The PDK used here is IHP SG13G2 with a modified .lib file: the timing, capacitance and power values were changed, while the .lef, .gds and wire RC files are unchanged. All results below are for the modified .lib, and differ from what the original PDK gives.

--- config.mk ---
export PLATFORM = ihp-sg13g2
export DESIGN_NAME = pipe_hazard_ctrl
export DESIGN_NICKNAME = d
export VERILOG_FILES = /design/src/rtl/core_pkg.sv /design/src/rtl/hazard_scoreboard.sv /design/src/rtl/pipe_hazard_ctrl.sv
export SDC_FILE = /design/constraint.sdc
export NUM_CORES = 1
export LEC_CHECK = 0
export BUFFER_PORTS_ARGS = -buffer_cell sg13g2_buf_4
export CORE_MARGIN = 24
export CORE_UTILIZATION = 55
export DETAILED_ROUTE_END_ITERATION = 7
export LIB_FILES = /design/modified/sg13g2_stdcell_typ_1p20V_25C.lib
export PLACE_DENSITY = 0.85
export SLEW_MARGIN = 40
export SYNTH_ARGS = -nofsm -noshare
export SYNTH_HDL_FRONTEND = slang
export SYNTH_HIERARCHICAL = 1
export SYNTH_SLANG_ARGS = --single-unit
--- constraint.sdc ---
create_clock -name clk -period 2.2 [get_ports clk]
set_clock_uncertainty 0.1 [all_clocks]
set_input_delay 0.11 -clock clk [delete_from_list [all_inputs] [get_ports clk]]
set_output_delay 0.11 -clock clk [all_outputs]
set_load 0.05 [all_outputs]
--- src/rtl/core_pkg.sv ---
// Shared definitions for the 4-stage core: register width, R0, FSM and branch-select encodings.
package core_pkg;

    localparam int unsigned REG_AW = 5;

    // R0 reads as zero and ignores writes, so it never carries a dependency.
    localparam logic [REG_AW-1:0] R0 = '0;

    typedef enum logic [1:0] {
        StRun   = 2'd0,
        StStall = 2'd1,
        StFlush = 2'd2
    } state_e;

    typedef enum logic [1:0] {
        BsNone = 2'b00,
        BsCond = 2'b01,
        BsJreg = 2'b10,
        BsJump = 2'b11
    } bs_e;

endpackage

--- src/rtl/hazard_scoreboard.sv ---
// In-flight write tracker (EX and WB slots) plus the combinational RAW check for the DOF stage.
module hazard_scoreboard
    import core_pkg::*;
#(
    parameter int unsigned REG_AW = core_pkg::REG_AW
) (
    input  logic              clk,
    input  logic              rst,
    input  logic              i_hold,
    input  logic              i_adv,
    input  logic              i_valid,
    input  logic [REG_AW-1:0] i_da,
    input  logic [REG_AW-1:0] i_aa,
    input  logic [REG_AW-1:0] i_ba,
    input  logic              i_rw,
    input  logic              i_ma,
    input  logic              i_mb,
    output logic              o_hazard,
    output logic              o_ex_valid,
    output logic              o_ex_rw,
    output logic [REG_AW-1:0] o_ex_da,
    output logic              o_wb_valid,
    output logic              o_wb_rw,
    output logic [REG_AW-1:0] o_wb_da
);

    logic              r_ex_valid, r_ex_rw, r_wb_valid, r_wb_rw;
    logic [REG_AW-1:0] r_ex_da, r_wb_da;
    logic              w_ex_hit, w_wb_hit;

    // Slot shift: WB takes EX, EX takes the DOF instruction only when it advances.
    always_ff @(posedge clk) begin
        if (rst) begin
            r_ex_valid <= 1'b0;
            r_ex_rw    <= 1'b0;
            r_ex_da    <= '0;
            r_wb_valid <= 1'b0;
            r_wb_rw    <= 1'b0;
            r_wb_da    <= '0;
        end else if (!i_hold) begin
            r_wb_valid <= r_ex_valid;
            r_wb_rw    <= r_ex_rw;
            r_wb_da    <= r_ex_da;
            r_ex_valid <= i_adv && i_valid;
            r_ex_rw    <= i_adv && i_rw;
            r_ex_da    <= i_adv ? i_da : '0;
        end
    end

    // A slot blocks DOF only if it will really write a nonzero register that DOF reads.
    always_comb begin
        w_ex_hit = r_ex_valid && r_ex_rw && (r_ex_da != R0) &&
                   (((r_ex_da == i_aa) && !i_ma) || ((r_ex_da == i_ba) && !i_mb));
        w_wb_hit = r_wb_valid && r_wb_rw && (r_wb_da != R0) &&
                   (((r_wb_da == i_aa) && !i_ma) || ((r_wb_da == i_ba) && !i_mb));
        o_hazard = i_valid && (w_ex_hit || w_wb_hit);
    end

    assign o_ex_valid = r_ex_valid;
    assign o_ex_rw    = r_ex_rw;
    assign o_ex_da    = r_ex_da;
    assign o_wb_valid = r_wb_valid;
    assign o_wb_rw    = r_wb_rw;
    assign o_wb_da    = r_wb_da;

endmodule

--- src/rtl/pipe_hazard_ctrl.sv ---
// Pipeline sequencer: stall on RAW hazards, flush on taken branches, freeze on hold.
module pipe_hazard_ctrl
    import core_pkg::*;
#(
    parameter int unsigned REG_AW = core_pkg::REG_AW,
    parameter int unsigned CNT_W  = 16
) (
    input  logic              clk,
    input  logic              rst,
    input  logic              dof_valid,
    input  logic [REG_AW-1:0] dof_da,
    input  logic [REG_AW-1:0] dof_aa,
    input  logic [REG_AW-1:0] dof_ba,
    input  logic              dof_rw,
    input  logic              dof_ma,
    input  logic              dof_mb,
    input  logic [1:0]        dof_bs,
    input  logic              ex_br_taken,
    input  logic              hold,
    output logic              pc_en,
    output logic              ifdof_en,
    output logic              ifdof_kill,
    output logic              dofex_kill,
    output logic [1:0]        state,
    output logic [CNT_W-1:0]  stall_cnt,
    output logic [CNT_W-1:0]  flush_cnt
);

    state_e            r_state, w_state_d;
    logic [CNT_W-1:0]  r_stall_cnt, r_flush_cnt;
    logic              w_hazard, w_adv;
    logic              w_ex_valid, w_ex_rw, w_wb_valid, w_wb_rw;
    logic [REG_AW-1:0] w_ex_da, w_wb_da;
    logic              w_unused;

    // Branch select is decoded in EX; slot contents are exported for debug only.
    assign w_unused = ^{dof_bs, w_ex_valid, w_ex_rw, w_ex_da, w_wb_valid, w_wb_rw, w_wb_da};

    hazard_scoreboard #(
        .REG_AW (REG_AW)
    ) u_scoreboard (
        .clk        (clk),
        .rst        (rst),
        .i_hold     (hold),
        .i_adv      (w_adv),
        .i_valid    (dof_valid),
        .i_da       (dof_da),
        .i_aa       (dof_aa),
        .i_ba       (dof_ba),
        .i_rw       (dof_rw),
        .i_ma       (dof_ma),
        .i_mb       (dof_mb),
        .o_hazard   (w_hazard),
        .o_ex_valid (w_ex_valid),
        .o_ex_rw    (w_ex_rw),
        .o_ex_da    (w_ex_da),
        .o_wb_valid (w_wb_valid),
        .o_wb_rw    (w_wb_rw),
        .o_wb_da    (w_wb_da)
    );

    // Priority decision: reset > hold > taken branch > RAW hazard > run.
    always_comb begin
        pc_en      = 1'b1;
        ifdof_en   = 1'b1;
        ifdof_kill = 1'b0;
        dofex_kill = 1'b0;
        w_state_d  = r_state;
        w_adv      = 1'b0;
        if (rst) begin
            w_state_d = StRun;
        end else if (hold) begin
            pc_en    = 1'b0;
            ifdof_en = 1'b0;
        end else if (ex_br_taken) begin
            // DOF is wrong-path, so any hazard it shows is irrelevant.
            ifdof_kill = 1'b1;
            dofex_kill = 1'b1;
            w_state_d  = StFlush;
        end else if (w_hazard) begin
            pc_en      = 1'b0;
            ifdof_en   = 1'b0;
            dofex_kill = 1'b1;
            w_state_d  = StStall;
        end else begin
            w_state_d = StRun;
            w_adv     = 1'b1;
        end
    end

    // State register and saturating event counters, all frozen under hold.
    always_ff @(posedge clk) begin
        if (rst) begin
            r_state     <= StRun;
            r_stall_cnt <= '0;
            r_flush_cnt <= '0;
        end else if (!hold) begin
            r_state <= w_state_d;
            if (ex_br_taken) begin
                if (r_flush_cnt != '1) r_flush_cnt <= r_flush_cnt + 1'b1;
            end else if (w_hazard) begin
                if (r_stall_cnt != '1) r_stall_cnt <= r_stall_cnt + 1'b1;
            end
        end
    end

    assign state     = r_state;
    assign stall_cnt = r_stall_cnt;
    assign flush_cnt = r_flush_cnt;

endmodule

--- ihp-sg13g2_excerpts/config.mk ---
# Excerpt of ihp-sg13g2/config.mk
# A value set with ?= is a default, which the design's own settings replace.
export DONT_USE_CELLS += \
sg13g2_lgcp_1 \
sg13g2_sighold \
sg13g2_slgcp_1 \
sg13g2_dfrbp_2
export MIN_ROUTING_LAYER    ?= Metal2
export MAX_ROUTING_LAYER    ?= Metal5
--- ihp-sg13g2_excerpts/tech.lef ---
# Excerpt of ihp-sg13g2/lef/sg13g2_tech.lef
LAYER Metal2
  TYPE ROUTING ;
  DIRECTION VERTICAL ;
  PITCH 0.48 ;
  WIDTH 0.20 ;
END Metal2
LAYER Metal3
  TYPE ROUTING ;
  DIRECTION HORIZONTAL ;
  PITCH 0.42 ;
  WIDTH 0.20 ;
END Metal3
LAYER Metal4
  TYPE ROUTING ;
  DIRECTION VERTICAL ;
  PITCH 0.48 ;
  WIDTH 0.20 ;
END Metal4
LAYER Metal5
  TYPE ROUTING ;
  DIRECTION HORIZONTAL ;
  PITCH 0.42 ;
  WIDTH 0.20 ;
END Metal5
# Excerpt of ihp-sg13g2/lef/sg13g2_stdcell.lef
SITE CoreSite
  CLASS CORE ;
  SIZE 0.48 BY 3.78 ;
END CoreSite
--- ihp-sg13g2_excerpts/setRC.tcl ---
# Excerpt of ihp-sg13g2/setRC.tcl
# kohm/um and pF/um, for estimates until the routed wires are extracted.
set_layer_rc -layer Metal2 -resistance 2.53519E-03 -capacitance 1.69121E-04
set_layer_rc -layer Metal3 -resistance 1.54329E-03 -capacitance 1.82832E-04
set_layer_rc -layer Metal4 -resistance 6.31424E-04 -capacitance 1.66454E-04
set_layer_rc -layer Metal5 -resistance 6.84051E-04 -capacitance 8.57431E-05
set_wire_rc -signal -resistance 2.07259E-03 -capacitance 1.73072E-04
set_wire_rc -clock -resistance 2.48603E-03 -capacitance 1.44812E-04
--- ihp-sg13g2_excerpts/modified/cells.lib ---
/* modified .lib: these are not the original PDK's values */
/* An excerpt, not the whole library; the values are the modified ones that the flow read. Cells:
   for some kinds of gate, the type with the most instances after synthesis (run 1). Some cells of
   the worst setup path after layout (run 1) are included. Some of that path's arcs have their delay
   table, with only the index points near the path's slews and loads. Where several tables fit an
   arc's edges, the slowest sets its delay; tables that set no delay on this path are left out.
   Further tables are examples, with their first few index points only. Other cells, attributes and
   tables are omitted. */
/* /design/modified/sg13g2_stdcell_typ_1p20V_25C.lib (modified) */
library (sg13g2_stdcell_typ_1p20V_25C) {
  delay_model : table_lookup;
  capacitive_load_unit (1,pf);
  leakage_power_unit : "1pW";
  time_unit : "1ns";
  voltage_unit : "1V";
  nom_voltage : 1.2;
  power_lut_template (POWER_7x7ds1) {
    variable_1 : input_transition_time;
    variable_2 : total_output_net_capacitance;
  }
  lu_table_template (TIMING_DELAY_7x7ds1) {
    variable_1 : input_net_transition;
    variable_2 : total_output_net_capacitance;
  }
  power_lut_template (passive_POWER_7x1ds1) {
    variable_1 : input_transition_time;
  }
  cell (sg13g2_a21oi_1) {
    area : 9.072;
    cell_leakage_power : 111.043;
    pin (Y) {
      direction : "output";
      function : "!((A1*A2)+B1)";
      internal_power () {
        related_pin : "B1";
        rise_power (POWER_7x7ds1) {
          index_1 ("0.0186, 0.0966, 0.174");
          index_2 ("0.001, 0.0234, 0.039");
          values ( \
            "0.0034615, 0.00415215, 0.00408844", \
            "0.00336975, 0.00376802, 0.00384215", \
            "0.00360745, 0.00364986, 0.0037417" \
          );
        }
      }
    }
    pin (A1) {
      direction : "input";
      capacitance : 0.00352629;
    }
    pin (A2) {
      direction : "input";
      capacitance : 0.0035679;
    }
    pin (B1) {
      direction : "input";
      capacitance : 0.0033676;
    }
  }
  cell (sg13g2_a22oi_1) {
    area : 10.8486;
    pin (Y) {
      direction : "output";
      function : "!((A1*A2)+(B1*B2))";
      timing () {
        related_pin : "A1";
        timing_sense : negative_unate;
        timing_type : combinational;
        when : "(A2 * B1)";
        cell_fall (TIMING_DELAY_7x7ds1) {
          index_1 ("0.0186, 0.0966");
          index_2 ("0.001, 0.0234, 0.039");
          values ( \
            "0.0609497, 0.191348, 0.279276", \
            "0.104238, 0.248941, 0.337439" \
          );
        }
      }
    }
    pin (A1) {
      direction : "input";
      capacitance : 0.00363122;
    }
    pin (A2) {
      direction : "input";
      capacitance : 0.00362196;
    }
    pin (B1) {
      direction : "input";
      capacitance : 0.00355431;
    }
    pin (B2) {
      direction : "input";
      capacitance : 0.00352801;
    }
  }
  cell (sg13g2_and2_1) {
    area : 9.072;
    cell_leakage_power : 66.0528;
    pin (X) {
      direction : "output";
      function : "(A*B)";
      timing () {
        related_pin : "A";
        timing_sense : positive_unate;
        timing_type : combinational;
        cell_rise (TIMING_DELAY_7x7ds1) {
          index_1 ("0.0186, 0.0966, 0.174");
          index_2 ("0.001, 0.0234");
          values ( \
            "0.0649715, 0.13238", \
            "0.0965175, 0.16488", \
            "0.117219, 0.186391" \
          );
        }
      }
    }
    pin (A) {
      direction : "input";
      capacitance : 0.00358501;
    }
    pin (B) {
      direction : "input";
      capacitance : 0.00357593;
    }
  }
  cell (sg13g2_buf_1) {
    area : 7.2576;
    cell_leakage_power : 56.2617;
    pin (X) {
      direction : "output";
      function : "A";
      timing () {
        related_pin : "A";
        timing_sense : positive_unate;
        timing_type : combinational;
        cell_rise (TIMING_DELAY_7x7ds1) {
          index_1 ("0.0186, 0.0966");
          index_2 ("0.0234, 0.039");
          values ( \
            "0.115315, 0.158891", \
            "0.149228, 0.192875" \
          );
        }
      }
    }
    pin (A) {
      direction : "input";
      capacitance : 0.00264817;
    }
  }
  cell (sg13g2_dfrbpq_1) {
    area : 48.9888;
    cell_leakage_power : 525.831;
    pin (Q) {
      direction : "output";
      function : "IQ";
      timing () {
        related_pin : "CLK";
        timing_sense : non_unate;
        timing_type : rising_edge;
        cell_rise (TIMING_DELAY_7x7ds1) {
          index_1 ("0.0186, 0.0966");
          index_2 ("0.0234, 0.039, 0.0648");
          values ( \
            "0.23928, 0.286062, 0.363681", \
            "0.280478, 0.327385, 0.404618" \
          );
        }
      }
    }
    pin (CLK) {
      direction : "input";
      capacitance : 0.00329592;
      internal_power () {
        rise_power (passive_POWER_7x1ds1) {
          index_1 ("0.0186, 0.0966, 0.174");
          values ( \
            "0.0162388, 0.0156709, 0.0157097" \
          );
        }
      }
    }
    pin (D) {
      direction : "input";
      capacitance : 0.00168935;
    }
    pin (RESET_B) {
      direction : "input";
      capacitance : 0.00605313;
    }
    ff (IQ,IQN) {
      clear : "RESET_B'";
      clocked_on : "CLK";
      next_state : "D";
    }
  }
  cell (sg13g2_inv_1) {
    area : 5.4432;
    cell_leakage_power : 37.1719;
    pin (Y) {
      direction : "output";
      function : "!(A)";
      timing () {
        related_pin : "A";
        timing_sense : negative_unate;
        timing_type : combinational;
        cell_rise (TIMING_DELAY_7x7ds1) {
          index_1 ("0.0186, 0.0966");
          index_2 ("0.001, 0.0234, 0.039");
          values ( \
            "0.0275567, 0.113762, 0.171704", \
            "0.0533768, 0.170688, 0.230938" \
          );
        }
      }
    }
    pin (A) {
      direction : "input";
      capacitance : 0.00367034;
    }
  }
  cell (sg13g2_mux2_1) {
    area : 18.144;
    cell_leakage_power : 248.802;
    pin (X) {
      direction : "output";
      function : "(!S*A0)+(S*A1)";
      timing () {
        related_pin : "A0";
        timing_sense : positive_unate;
        timing_type : combinational;
        cell_rise (TIMING_DELAY_7x7ds1) {
          index_1 ("0.0186, 0.0966, 0.174");
          index_2 ("0.001, 0.0234, 0.039");
          values ( \
            "0.107312, 0.203237, 0.263532", \
            "0.155551, 0.251927, 0.312353", \
            "0.188377, 0.285966, 0.346587" \
          );
        }
      }
    }
    pin (A0) {
      direction : "input";
      capacitance : 0.00372594;
    }
    pin (A1) {
      direction : "input";
      capacitance : 0.00386538;
    }
    pin (S) {
      direction : "input";
      capacitance : 0.00676742;
    }
  }
  cell (sg13g2_nand2_1) {
    area : 7.2576;
    cell_leakage_power : 43.0602;
    pin (Y) {
      direction : "output";
      function : "!(A*B)";
      timing () {
        related_pin : "A";
        timing_sense : negative_unate;
        timing_type : combinational;
        cell_rise (TIMING_DELAY_7x7ds1) {
          index_1 ("0.0186, 0.0966");
          index_2 ("0.001, 0.0234");
          values ( \
            "0.0190831, 0.0729627", \
            "0.0367127, 0.108791" \
          );
        }
      }
    }
    pin (A) {
      direction : "input";
      capacitance : 0.00317452;
    }
    pin (B) {
      direction : "input";
      capacitance : 0.00327593;
    }
  }
  cell (sg13g2_nor2_1) {
    area : 7.2576;
    cell_leakage_power : 43.9495;
    pin (Y) {
      direction : "output";
      function : "!(A+B)";
      internal_power () {
        related_pin : "B";
        rise_power (POWER_7x7ds1) {
          index_1 ("0.0186, 0.0966");
          index_2 ("0.001, 0.0234");
          values ( \
            "0.00418671, 0.00496979", \
            "0.00403036, 0.00449504" \
          );
        }
      }
    }
    pin (A) {
      direction : "input";
      capacitance : 0.00431777;
    }
    pin (B) {
      direction : "input";
      capacitance : 0.00414507;
    }
  }
  cell (sg13g2_nor4_2) {
    area : 21.7728;
    pin (Y) {
      direction : "output";
      function : "!(A+B+C+D)";
      timing () {
        related_pin : "A";
        timing_sense : negative_unate;
        timing_type : combinational;
        cell_rise (TIMING_DELAY_7x7ds1) {
          index_1 ("0.0186, 0.0966");
          index_2 ("0.001, 0.0468, 0.078");
          values ( \
            "0.0989716, 0.343641, 0.50774", \
            "0.121627, 0.366787, 0.531474" \
          );
        }
      }
    }
    pin (A) {
      direction : "input";
      capacitance : 0.00817761;
    }
    pin (B) {
      direction : "input";
      capacitance : 0.00811837;
    }
    pin (C) {
      direction : "input";
      capacitance : 0.00805433;
    }
    pin (D) {
      direction : "input";
      capacitance : 0.00785824;
    }
  }
  cell (sg13g2_o21ai_1) {
    area : 9.072;
    cell_leakage_power : 126.64;
    pin (Y) {
      direction : "output";
      function : "!((A1+A2)*B1)";
      timing () {
        related_pin : "A2";
        timing_sense : negative_unate;
        timing_type : combinational;
        cell_rise (TIMING_DELAY_7x7ds1) {
          index_1 ("0.0186, 0.0966, 0.174");
          index_2 ("0.001, 0.0234");
          values ( \
            "0.0836318, 0.309401", \
            "0.125693, 0.360349", \
            "0.155215, 0.410117" \
          );
        }
      }
    }
    pin (A1) {
      direction : "input";
      capacitance : 0.00333783;
    }
    pin (A2) {
      direction : "input";
      capacitance : 0.00330719;
    }
    pin (B1) {
      direction : "input";
      capacitance : 0.00317753;
    }
  }
  cell (sg13g2_or3_1) {
    area : 12.7008;
    cell_leakage_power : 91.4423;
    pin (X) {
      direction : "output";
      function : "(A+B+C)";
      timing () {
        related_pin : "A";
        timing_sense : positive_unate;
        timing_type : combinational;
        cell_rise (TIMING_DELAY_7x7ds1) {
          index_1 ("0.0186, 0.0966");
          index_2 ("0.001, 0.0234");
          values ( \
            "0.0936068, 0.191686", \
            "0.152891, 0.251542" \
          );
        }
      }
    }
    pin (A) {
      direction : "input";
      capacitance : 0.00280177;
    }
    pin (B) {
      direction : "input";
      capacitance : 0.00272984;
    }
    pin (C) {
      direction : "input";
      capacitance : 0.00259533;
    }
  }
  cell (sg13g2_tiehi) {
    area : 7.2576;
    cell_leakage_power : 47.0335;
    pin (L_HI) {
      direction : "output";
      function : "1";
    }
  }
  cell (sg13g2_xor2_1) {
    area : 14.5152;
    cell_leakage_power : 173.728;
    pin (X) {
      direction : "output";
      function : "(A^B)";
      timing () {
        related_pin : "A";
        timing_sense : non_unate;
        timing_type : combinational;
        cell_fall (TIMING_DELAY_7x7ds1) {
          index_1 ("0.174, 0.3294");
          index_2 ("0.001, 0.0234");
          values ( \
            "0.0803255, 0.181542", \
            "0.103355, 0.227943" \
          );
        }
      }
    }
    pin (A) {
      direction : "input";
      capacitance : 0.00798593;
    }
    pin (B) {
      direction : "input";
      capacitance : 0.0071385;
    }
  }
}
# results with the modified .lib
Yosys cells after proc, flatten, opt, wreduce, memory -nomap -nowiden

Cells that the tools add are included.

$add $sub $neg: 2
Equal/unequal tests: 6
Muxes and demuxes: 17
Bitwise logic cells: 2
Reductions and logical operators: 22

Operators by type and width:

| operator                                                        | count |
|---|---|
| 16-bit by 1-bit adder with 16-bit output, second input constant | 2 |
| 16-bit != test, second input constant                           | 2 |
| 5-bit equality test                                             | 4 |
| 1-bit 2-to-1 mux                                                | 15 |
| 1-bit logical AND                                               | 13 |
| 5-bit nonzero test                                              | 2 |
| 5-bit 2-to-1 mux                                                | 1 |
| 4-bit AND reduction                                             | 1 |
| 1-bit logical OR                                                | 3 |
| 3-bit AND reduction                                             | 1 |
| 1-bit logical NOT                                               | 2 |
| 2-bit 2-to-1 mux                                                | 1 |
| 1-bit inverter                                                  | 2 |

Bits in registers: 48
Input bits: 25
Output and inout bits: 38
Logic and storage cells: 58

Longest topological paths before layout

Gate-level depths: netlist (run 1).

Depth in word-level cells: 11
Gate-level depth with buffers: 10

Cells and area by module

The synthesis (run 1) kept the hierarchy.

Modules (own cells, without submodules):

| module            | instances | cells each | area each (µm²) | seq. area each (µm²) |
|---|---|---|---|---|
| pipe_hazard_ctrl  | 1         | 210        | 3376.6          | 1665.6 |
| hazard_scoreboard | 1         | 93         | 1520.2          | 685.8 |

Worst setup path after synthesis (run 1)

No wires, ideal clock.

Path type: reg-to-output
Start: register u_scoreboard.r_ex_da[3], in the netlist u_scoreboard/o_ex_da[3]
End: output pc_en
Arrival: 1.846 ns
Required time: 1.990 ns
Path slack: 0.144 ns
Stages on the path, launching flop included: 8
Cell sequence: dfrbpq_1 > xor2_1 > nor4_2 > a22oi_1 > o21ai_1 > nor2b_2 > o21ai_1 > buf_1

Cells in the longest elaborated chain, start to end: 10
Elaborated cells on any way between the ends: 14
Classes of those cells: eq/ne: 2; mux: 4; reduce/logical: 8

Ends and longest elaborated chain:

| item                             | RTL line                | RTL |
|---|---|---|
| start, declared                  | hazard_scoreboard.sv:28 | `logic [REG_AW-1:0] r_ex_da, r_wb_da;` |
| start signal, assigned           | hazard_scoreboard.sv:46 | `r_ex_da <= i_adv ? i_da : '0;` |
| 5-bit equality test              | hazard_scoreboard.sv:53 | `(((r_ex_da == i_aa) && !i_ma) \|\| ((r_ex_da == i_ba) && !i_mb));` |
| 1-bit logical AND                | hazard_scoreboard.sv:53 |  |
| 1-bit logical OR                 | hazard_scoreboard.sv:53 |  |
| 1-bit logical AND *              | hazard_scoreboard.sv:52 | `w_ex_hit = r_ex_valid && r_ex_rw && (r_ex_da != R0) &&` |
| 1-bit logical OR *               | hazard_scoreboard.sv:56 | `o_hazard = i_valid && (w_ex_hit \|\| w_wb_hit);` |
| 1-bit logical AND *              | hazard_scoreboard.sv:56 |  |
| net w_hazard                     | pipe_hazard_ctrl.sv:31  | `logic w_hazard, w_adv;` |
| 1-bit 2-to-1 mux * (4 in series) | -                       |  |
| end, declared                    | pipe_hazard_ctrl.sv:20  | `output logic pc_en,` |

The timed path passes the listed nets; every way through them passes the cells marked *.

Final worst setup path (run 1)

Start: register u_scoreboard.r_ex_da[4], in the netlist u_scoreboard/o_ex_da[4]
End: output ifdof_en

Cells in the longest elaborated chain, start to end: 10
Elaborated cells on any way between the ends: 14
Classes of those cells: eq/ne: 2; mux: 4; reduce/logical: 8

Ends and longest elaborated chain:

| item                | RTL line                | RTL |
|---|---|---|
| 5-bit equality test | hazard_scoreboard.sv:53 |  |
| 1-bit logical AND   | hazard_scoreboard.sv:53 |  |
| 1-bit logical OR    | hazard_scoreboard.sv:53 |  |
| 1-bit logical AND * | hazard_scoreboard.sv:52 |  |
| 1-bit logical OR *  | hazard_scoreboard.sv:56 |  |
| 1-bit logical AND * | hazard_scoreboard.sv:56 |  |
| net w_hazard        | pipe_hazard_ctrl.sv:31  |  |
| 1-bit 2-to-1 mux *  | pipe_hazard_ctrl.sv:80  | `end else if (w_hazard) begin` |
| 1-bit 2-to-1 mux *  | pipe_hazard_ctrl.sv:75  | `end else if (ex_br_taken) begin` |
| 1-bit 2-to-1 mux *  | pipe_hazard_ctrl.sv:72  | `end else if (hold) begin` |
| 1-bit 2-to-1 mux *  | pipe_hazard_ctrl.sv:70  | `if (rst) begin` |
| end, declared       | pipe_hazard_ctrl.sv:21  | `output logic ifdof_en,` |

Marked as above.

Use of the excerpt's cells after synthesis (run 1)

Instances and area:

| cell type        | count | total area (µm²) |
|---|---|---|
| dfrbpq_1         | 48    | 2351.5 |
| nor2_1           | 33    | 239.5 |
| a21oi_1          | 29    | 263.1 |
| nand2_1          | 17    | 123.4 |
| o21ai_1          | 16    | 145.2 |
| inv_1            | 15    | 81.6 |
| xor2_1           | 12    | 174.2 |
| buf_1            | 10    | 72.6 |
| mux2_1           | 9     | 163.3 |
| a22oi_1          | 8     | 86.8 |
| and2_1           | 8     | 72.6 |
| nor4_2           | 6     | 130.6 |
| or3_1            | 2     | 25.4 |
| tiehi            | 2     | 14.5 |
| other types (15) | 88    | 952.6 |
| all cells        | 303   | 4896.8 |

Cell delays on the worst setup path of the routed design (run 1)

Loads are pin plus wire capacitance. Wire resistance can move a delay away from a plain table lookup.

Path type: reg-to-output
Launch clock arrival: 0.2310 ns

Arc by arc:

| cell type | pins   | edges      | input wire delay (ns) | input slew (ns) | output load (pF) | arc delay (ns) | output arrival (ns) |
|---|---|---|---|---|---|---|---|
| dfrbpq_1  | CLK->Q | rise->rise | 0.0000                | 0.0475          | 0.0406           | 0.3056         | 0.5367 |
| xor2_1    | A->X   | rise->fall | 0.0004                | 0.1829          | 0.0100           | 0.1226         | 0.6598 |
| nor4_2    | A->Y   | fall->rise | 0.0001                | 0.0794          | 0.0048           | 0.1370         | 0.7968 |
| a22oi_1   | A1->Y  | rise->fall | 0.0000                | 0.0949          | 0.0052           | 0.1302         | 0.9271 |
| o21ai_1   | A2->Y  | fall->rise | 0.0001                | 0.0912          | 0.0123           | 0.2408         | 1.1679 |
| nor2b_2   | B_N->Y | rise->rise | 0.0002                | 0.2231          | 0.0082           | 0.1557         | 1.3238 |
| buf_1     | A->X   | rise->rise | 0.0001                | 0.0483          | 0.0285           | 0.1422         | 1.4661 |
| o21ai_1   | A2->Y  | rise->fall | 0.0001                | 0.1220          | 0.0142           | 0.1891         | 1.6552 |
| buf_4     | A->X   | fall->fall | 0.0001                | 0.1709          | 0.0542           | 0.1615         | 1.8169 |

Arrival: 1.8178 ns
Required time: 1.9900 ns
Path slack: 0.1722 ns

# results with the modified .lib
==> results of run 1 <==
-- cells in the mapped netlist --
cell / instances
xnor2_1: 8
nand4_1: 11
buf_4: 1
or3_1: 2
nor2b_2: 1
a22oi_1: 8
nor3_1: 16
nor4_1: 9
nand2_1: 17
buf_1: 10
xor2_1: 12
o21ai_1: 16
tiehi: 2
and3_1: 3
nor3_2: 1
nand3_1: 9
and2_1: 8
mux2_1: 9
dfrbpq_1: 48
and4_1: 6
a21oi_1: 29
nor2b_1: 10
nand2b_1: 9
nand3b_1: 1
buf_2: 1
nor2_1: 33
inv_1: 15
a221oi_1: 2
nor4_2: 6
-- registers in the layout, indices dropped and copies added (netlist names) --
register and cells:
u_scoreboard/o_wb_da 5, u_scoreboard/o_wb_rw 1, u_scoreboard/o_ex_valid 1, state 2, u_scoreboard/o_wb_valid 1, u_scoreboard/o_ex_rw 1
flush_cnt 16, u_scoreboard/o_ex_da 5, stall_cnt 16
-- final cells by class --
class | instances | area share (%)
repair buffers | 79 | 16.2
multi-input cells | 226 | 37.4
inverters | 15 | 1.30
tie cells | 48 | 5.54
clock buffers | 9 | 2.08
flip-flops and latches | 48 | 37.4
-- worst min path at each step --
stage / start / to / slack (ns) / depth (start not counted)
floorplan: rst / u_scoreboard/o_wb_da[0] / 0.07 / 1
global placement: u_scoreboard/o_wb_valid / u_scoreboard/o_wb_valid / 0.23 / 2
detailed placement: u_scoreboard/o_wb_valid / u_scoreboard/o_wb_valid / 0.24 / 2
CTS: dof_da[2] / u_scoreboard/o_ex_da[2] / 0.006 / 3
global route: dof_rw / u_scoreboard/o_ex_rw / 0.0004 / 3
finish: hold / state[1] / 0.01 / 3
-- critical path: cells and delay by family (launching register included) --
family,cells,cell delay [ns]
DFF,1,0.31
buffers and inverters,2,0.30
AOI/OAI and AO/OA,3,0.56
xor gates and xnor gates,1,0.12
and+or+nand+nor,2,0.30
-- metal layers --
metal   GRT usage, %  wire, um
Metal2          17.8      5380
Metal3          9.58      3970
Metal4             0       182
Metal5             0         0
-- power groups by stage --
stage          clock, uW  combinational [uW]  sequential, uW
2_1_floorplan          0                66.8            1770
3_3_place_gp           0                 140            1770
3_5_place_dp           0                 142            1770
4_1_cts              482                 142            1740
5_1_grt              515                 155            1740
6_report             472                 145            1740
-- per-stage QoR --
| step | total power (uW) | cell area (um2) | hold WS (ns) | setup slack, ns | util, % |
|---|---|---|---|---|---|
| 2_1_floorplan | 1840 | 5230 | 0.0743 | 0.144 | - |
| 3_3_place_gp | 1910 | 6140 | 0.228 | 0.225 | 71.9 |
| 3_5_place_dp | 1910 | 6140 | 0.243 | 0.191 | 71.9 |
| 4_1_cts | 2370 | 6270 | 0.00555 | 0.153 | 73.4 |
| 5_1_grt | 2410 | 6290 | 0.000374 | 0.0131 | 73.6 |
| 6_report | 2360 | 6290 | 0.0127 | 0.172 | 73.6 |
-- kinds of logic (layout without fill, tap and decap cells) --
kind of cell    count (synthesis)  count (layout)  synth area share (%)
simple gates                  142             142                  28.1
buf+inv                        27             103                  3.63
compound gates                 55              55                  10.7
flops                          48              48                  48.0
mux                             9               9                  3.33
xor+xnor                       20              20                  5.93
other cells                     2              48                 0.296
-- timing repair --
item | 4_1_cts | 5_1_grt
endpoints found under the setup margin | 0 | 3
hold buffers | 0 | 1
gates resized for setup | 0 | 1
endpoints found under the hold margin | 0 | 1
==> flow_summary.yaml, run 1 <==
routing:
  vias: 2443
  post-route-drc-count: 0
  wirelength_um: 9530
  drt_first_iter_violations: 199
  drt_first_pass_iters: 4
  via_per_inst: 5.75
  wl_per_cell_um: 22.4
  antenna_left: 0
final_layout:
  final_cell_mix: "buf_4 (69), dfrbpq_1 (48), tiehi (48)"
  antenna_cells: 0
  final_cells: 425
  layout-drive-gt1-share_pct: 18.6
  area_delta_synth_final_pct: 28.3
  multi_input_area_um2: 2350
  final_common_cell: "buf_4"
  nFillCells: 416
  fin_nets: 452
  seqCellArea_um2: 2350
pwr:
  comb_power_share_pct: 6.1
  switching_share_pct: 11.4
  ir_worst_vdd_mv: 2.64
  clockPowerShare_pct: 20.0
  power_density_nw_per_um2: 376
  net-switching-power_uw: 269
  cellInternalPower_uw: 2090
  p_leak_uw: 0.135
  seqPwrFrac_pct: 73.9
placement:
  placed_cells_incl_taps: 415
  port_buffers: 60
  gp_congestion: 0.501
  post-dp-hpwl_um: 7760
clocking:
  tritoncts: "done"
  clk_pin_slew_ns: 0.05
  htree_levels: 3
  numCtsBuffers: 9
  cts.sinks: 48
  ctsLongestPathBuffers: 2
  cts_root_buf: "buf_4"
  clk-insertion-delay-late_ns: 0.23
  postCtsSetupRepairBufs: 0
yosys:
  synth_top_area_share_pct: 48.0
  netlist_instances: 303
  yosys.area.top_type: "dfrbpq_1"
  syn_area_um2: 4900
  syn_area_per_cell_um2: 16.2
  synth.distinct_cells: 29
  yosys-top-cells-area: "dfrbpq_1 (48%), a21oi_1 (5.4%), nor2_1 (4.9%), xor2_1 (3.6%), mux2_1 (3.3%)"
  ys.warnings.count: 4
  ys_seq_elements: 48
  seq_area_frac_synth_pct: 48.0
run_status:
  status: "completed"
floorplan:
  rows: 24
  fp.coreArea_um2: 8530
  initial_core_util_pct: 57.4
  die-area_um2: 20300
  nWellTaps: 0
  die_w_um: 142
  io_pins: 63
  die_y_um: 142
worst_setup_path:
  crit_top_cell: "o21ai_1"
  cp-start-kind: "flip-flop"
  crit_fanout: 6
  crit_arrival_ns: 1.82
  reg2reg_from: "u_scoreboard/o_ex_da[4]"
  critPathLaunch: "u_scoreboard/o_ex_da[4]"
  crit_chain: "xor2_1 > nor4_2 > a22oi_1 > o21ai_1 > nor2b_2 > buf_1 > o21ai_1 > buf_4"
  rr_worst_depth: 9
  reg2reg_to: "stall_cnt[12]"
  worstSetupPathType: "reg -> out"
  crit_path_end_kind: "primary output"
  slowest_delay_ns: 0.31
  crit_path_end: "ifdof_en"
  ff2ff_setup_slack_ns: 0.17
  cp.required_ns: 1.99
  critPathSlowestCell: "dfrbpq_1"
flow_run:
  drv_cap: 0
grt:
  grt_overflow: 0
  grt_pass1_vias: 2444
  grt_max_degree: 9
  grt.total_usage_pct: 6.61
  antenna_found_initial: 0
  grt_pass1_wl_um: 15200
timing:
  post-route-period-util_pct: 92.2
  drv_fanout: 0
  maxSlewViolCount: 0
  finalCriticalPeriod_ns: 2.03
  rsz0062_at_grt: "no"
  relSlewSlack_pct: 82.5
  finalSetupViolCount: 0
  tightest_slew_ns: 0.439
  max_clock_freq_ghz: 0.493
  fin_tns_setup_ns: 0
  finalHoldViolCount: 0
worst_hold_path:
  min_path_type: "in -> reg"
(Power assumes the default switching activity.)
==> inputs of run 2 (changes only) <==
--- a/config.mk
+++ b/config.mk
@@ -5,7 +5,7 @@
 export SDC_FILE = /design/constraint.sdc
 export NUM_CORES = 1
 export LEC_CHECK = 0
-export BUFFER_PORTS_ARGS = -buffer_cell sg13g2_buf_4
+export BUFFER_PORTS_ARGS = -buffer_cell sg13g2_buf_2
 export CORE_MARGIN = 24
 export CORE_UTILIZATION = 55
 export DETAILED_ROUTE_END_ITERATION = 7
# results with the modified .lib
==> run 2 against run 1 <==
Sequential share of layout area is 1.9 points higher. Highest routed layer unchanged. Combinational power fell by 12%. Cell count up 0.24%.
==> flow_summary.yaml, run 2 (synthesized netlist as in run 1, its figures left out) <==
worst_setup_path:
  rr_worst_depth: 9
  crit_arrival_ns: 2.03
  cp.required_ns: 2.18
  worstSetupPathType: "reg -> reg"
  crit_fanout: 7
  reg2reg_from: "u_scoreboard/o_ex_da[3]"
  critPathLaunch: "u_scoreboard/o_ex_da[3]"
  cp-start-kind: "flip-flop"
  crit_path_end_kind: "flip-flop"
floorplan:
  die_w_um: 142
  die-area_um2: 20300
  initial_core_util_pct: 57.4
  die_y_um: 142
  rows: 24
  fp.coreArea_um2: 8530
  nWellTaps: 0
  io_pins: 63
final_layout:
  fin_nets: 453
  antenna_cells: 0
  fin_area_um2: 5970
  area_delta_synth_final_pct: 22.0
  final_cell_mix: "buf_2 (61), dfrbpq_1 (48), tiehi (48)"
  final_common_cell: "buf_2"
  layout-drive-gt1-share_pct: 18.3
  fin_util_pct: 70.0
  final_cells: 426
grt:
  grt_pass1_wl_um: 15400
  grt_overflow: 0
  grt_pass1_vias: 2460
  antenna_found_initial: 0
  grt.total_usage_pct: 6.75
  grt_max_degree: 9
pwr:
  power_density_nw_per_um2: 393
  cellInternalPower_uw: 2070
  clockPowerShare_pct: 20.4
  ir_worst_vdd_mv: 19.3
  net-switching-power_uw: 276
  p_leak_uw: 0.144
  switching_share_pct: 11.7
  seqPwrFrac_pct: 74.2
  comb_power_share_pct: 5.4
clocking:
  clk-insertion-delay-late_ns: 0.24
  clk_pin_slew_ns: 0.05
  cts.sinks: 48
  tritoncts: "done"
  numCtsBuffers: 9
  cts_root_buf: "buf_4"
  ctsLongestPathBuffers: 2
  htree_levels: 3
routing:
  wl_per_cell_um: 23.0
  post-route-drc-count: 0
  via_per_inst: 5.80
  vias: 2470
  drt_first_pass_iters: 4
  antenna_left: 0
  metal3_length_um: 3960
  drt-metal2-wl_um: 5600
  wirelength_um: 9780
  drt_first_iter_violations: 181
  metal4WireLength_um: 215
timing:
  drv_fanout: 0
  maxSlewViolCount: 0
  max_clock_freq_ghz: 0.487
  relSlewSlack_pct: 83.1
  fin_ws_ns: 0.145
  finalCriticalPeriod_ns: 2.06
  post-route-period-util_pct: 93.4
  finalHoldViolCount: 0
  tightest_slew_ns: 0.424
  rsz0062_at_grt: "no"
  finalSetupViolCount: 0
  fin_tns_setup_ns: 0
flow_run:
  drv_cap: 0
run_status:
  status: "completed"
worst_hold_path:
  min_path_type: "in -> reg"
  min_from: "hold"
  min_delay_path_depth: 3
placement:
  gp_congestion: 0.503
  pre_cts_ws_ns: 0.209
  placed_cells_incl_taps: 415
  post-dp-hpwl_um: 7590
  port_buffers: 60
  placed_area_um2: 5810
## run 2: timing repair
action                                 CTS  global route
setup buffers                            0             0
hold buffers                             2             0
endpoints found under the hold margin    2             0
resized for setup                        0             0
## run 2: worst max-delay path, stage by stage, from the launching register on
cell and delay, ns:
dfrbpq_1 0.30, xor2_1 0.12, nor4_2 0.13, a22oi_1 0.15, o21ai_1 0.25, nor2b_2 0.15
buf_1 0.15, and3_1 0.24, nand3_1 0.10, a221oi_1 0.21
## run 2: metrics by stage
stage          hold WS (ns)  total power, uW
2_1_floorplan        0.0743             1840
3_3_place_gp          0.173             1890
3_5_place_dp          0.179             1890
4_1_cts             0.00314             2360
5_1_grt             0.00274             2400
6_report             0.0111             2350
## run 2: final timing paths
path	end	slack [ns]
setup / recovery	stall_cnt[14]	0.14
setup reg to reg	stall_cnt[14]	0.14
hold reg to reg	state[1]	0.25
hold / removal	state[1]	0.01
## run 2: layer usage
metal | share of wire [%] | GRT usage (%) | vias up
Metal5 | 0 | 0 | -
Metal4 | 2.2 | 0.0693 | 0
Metal3 | 41 | 9.54 | 58
Metal2 | 57 | 18.5 | 1103
Metal1 | - | - | 1309
## run 2: power groups by stage
| stage | Clock (uW) | Combinational, uW | Sequential, uW |
|---|---|---|---|
| floorplan | 0 | 66.8 | 1770 |
| global placement | 0 | 119 | 1770 |
| detailed placement | 0 | 121 | 1770 |
| CTS | 490 | 125 | 1740 |
| global route | 524 | 137 | 1740 |
| finish | 478 | 127 | 1740 |
## run 2: area by class of cell
class / count / area (um2)
tie cells: 48 / 348
repair buffers: 80 / 709
multi-input cells: 226 / 2350
flip-flops and latches: 48 / 2350
clock buffers: 9 / 131
fillers: 439 / 2560
inverters: 15 / 81.6
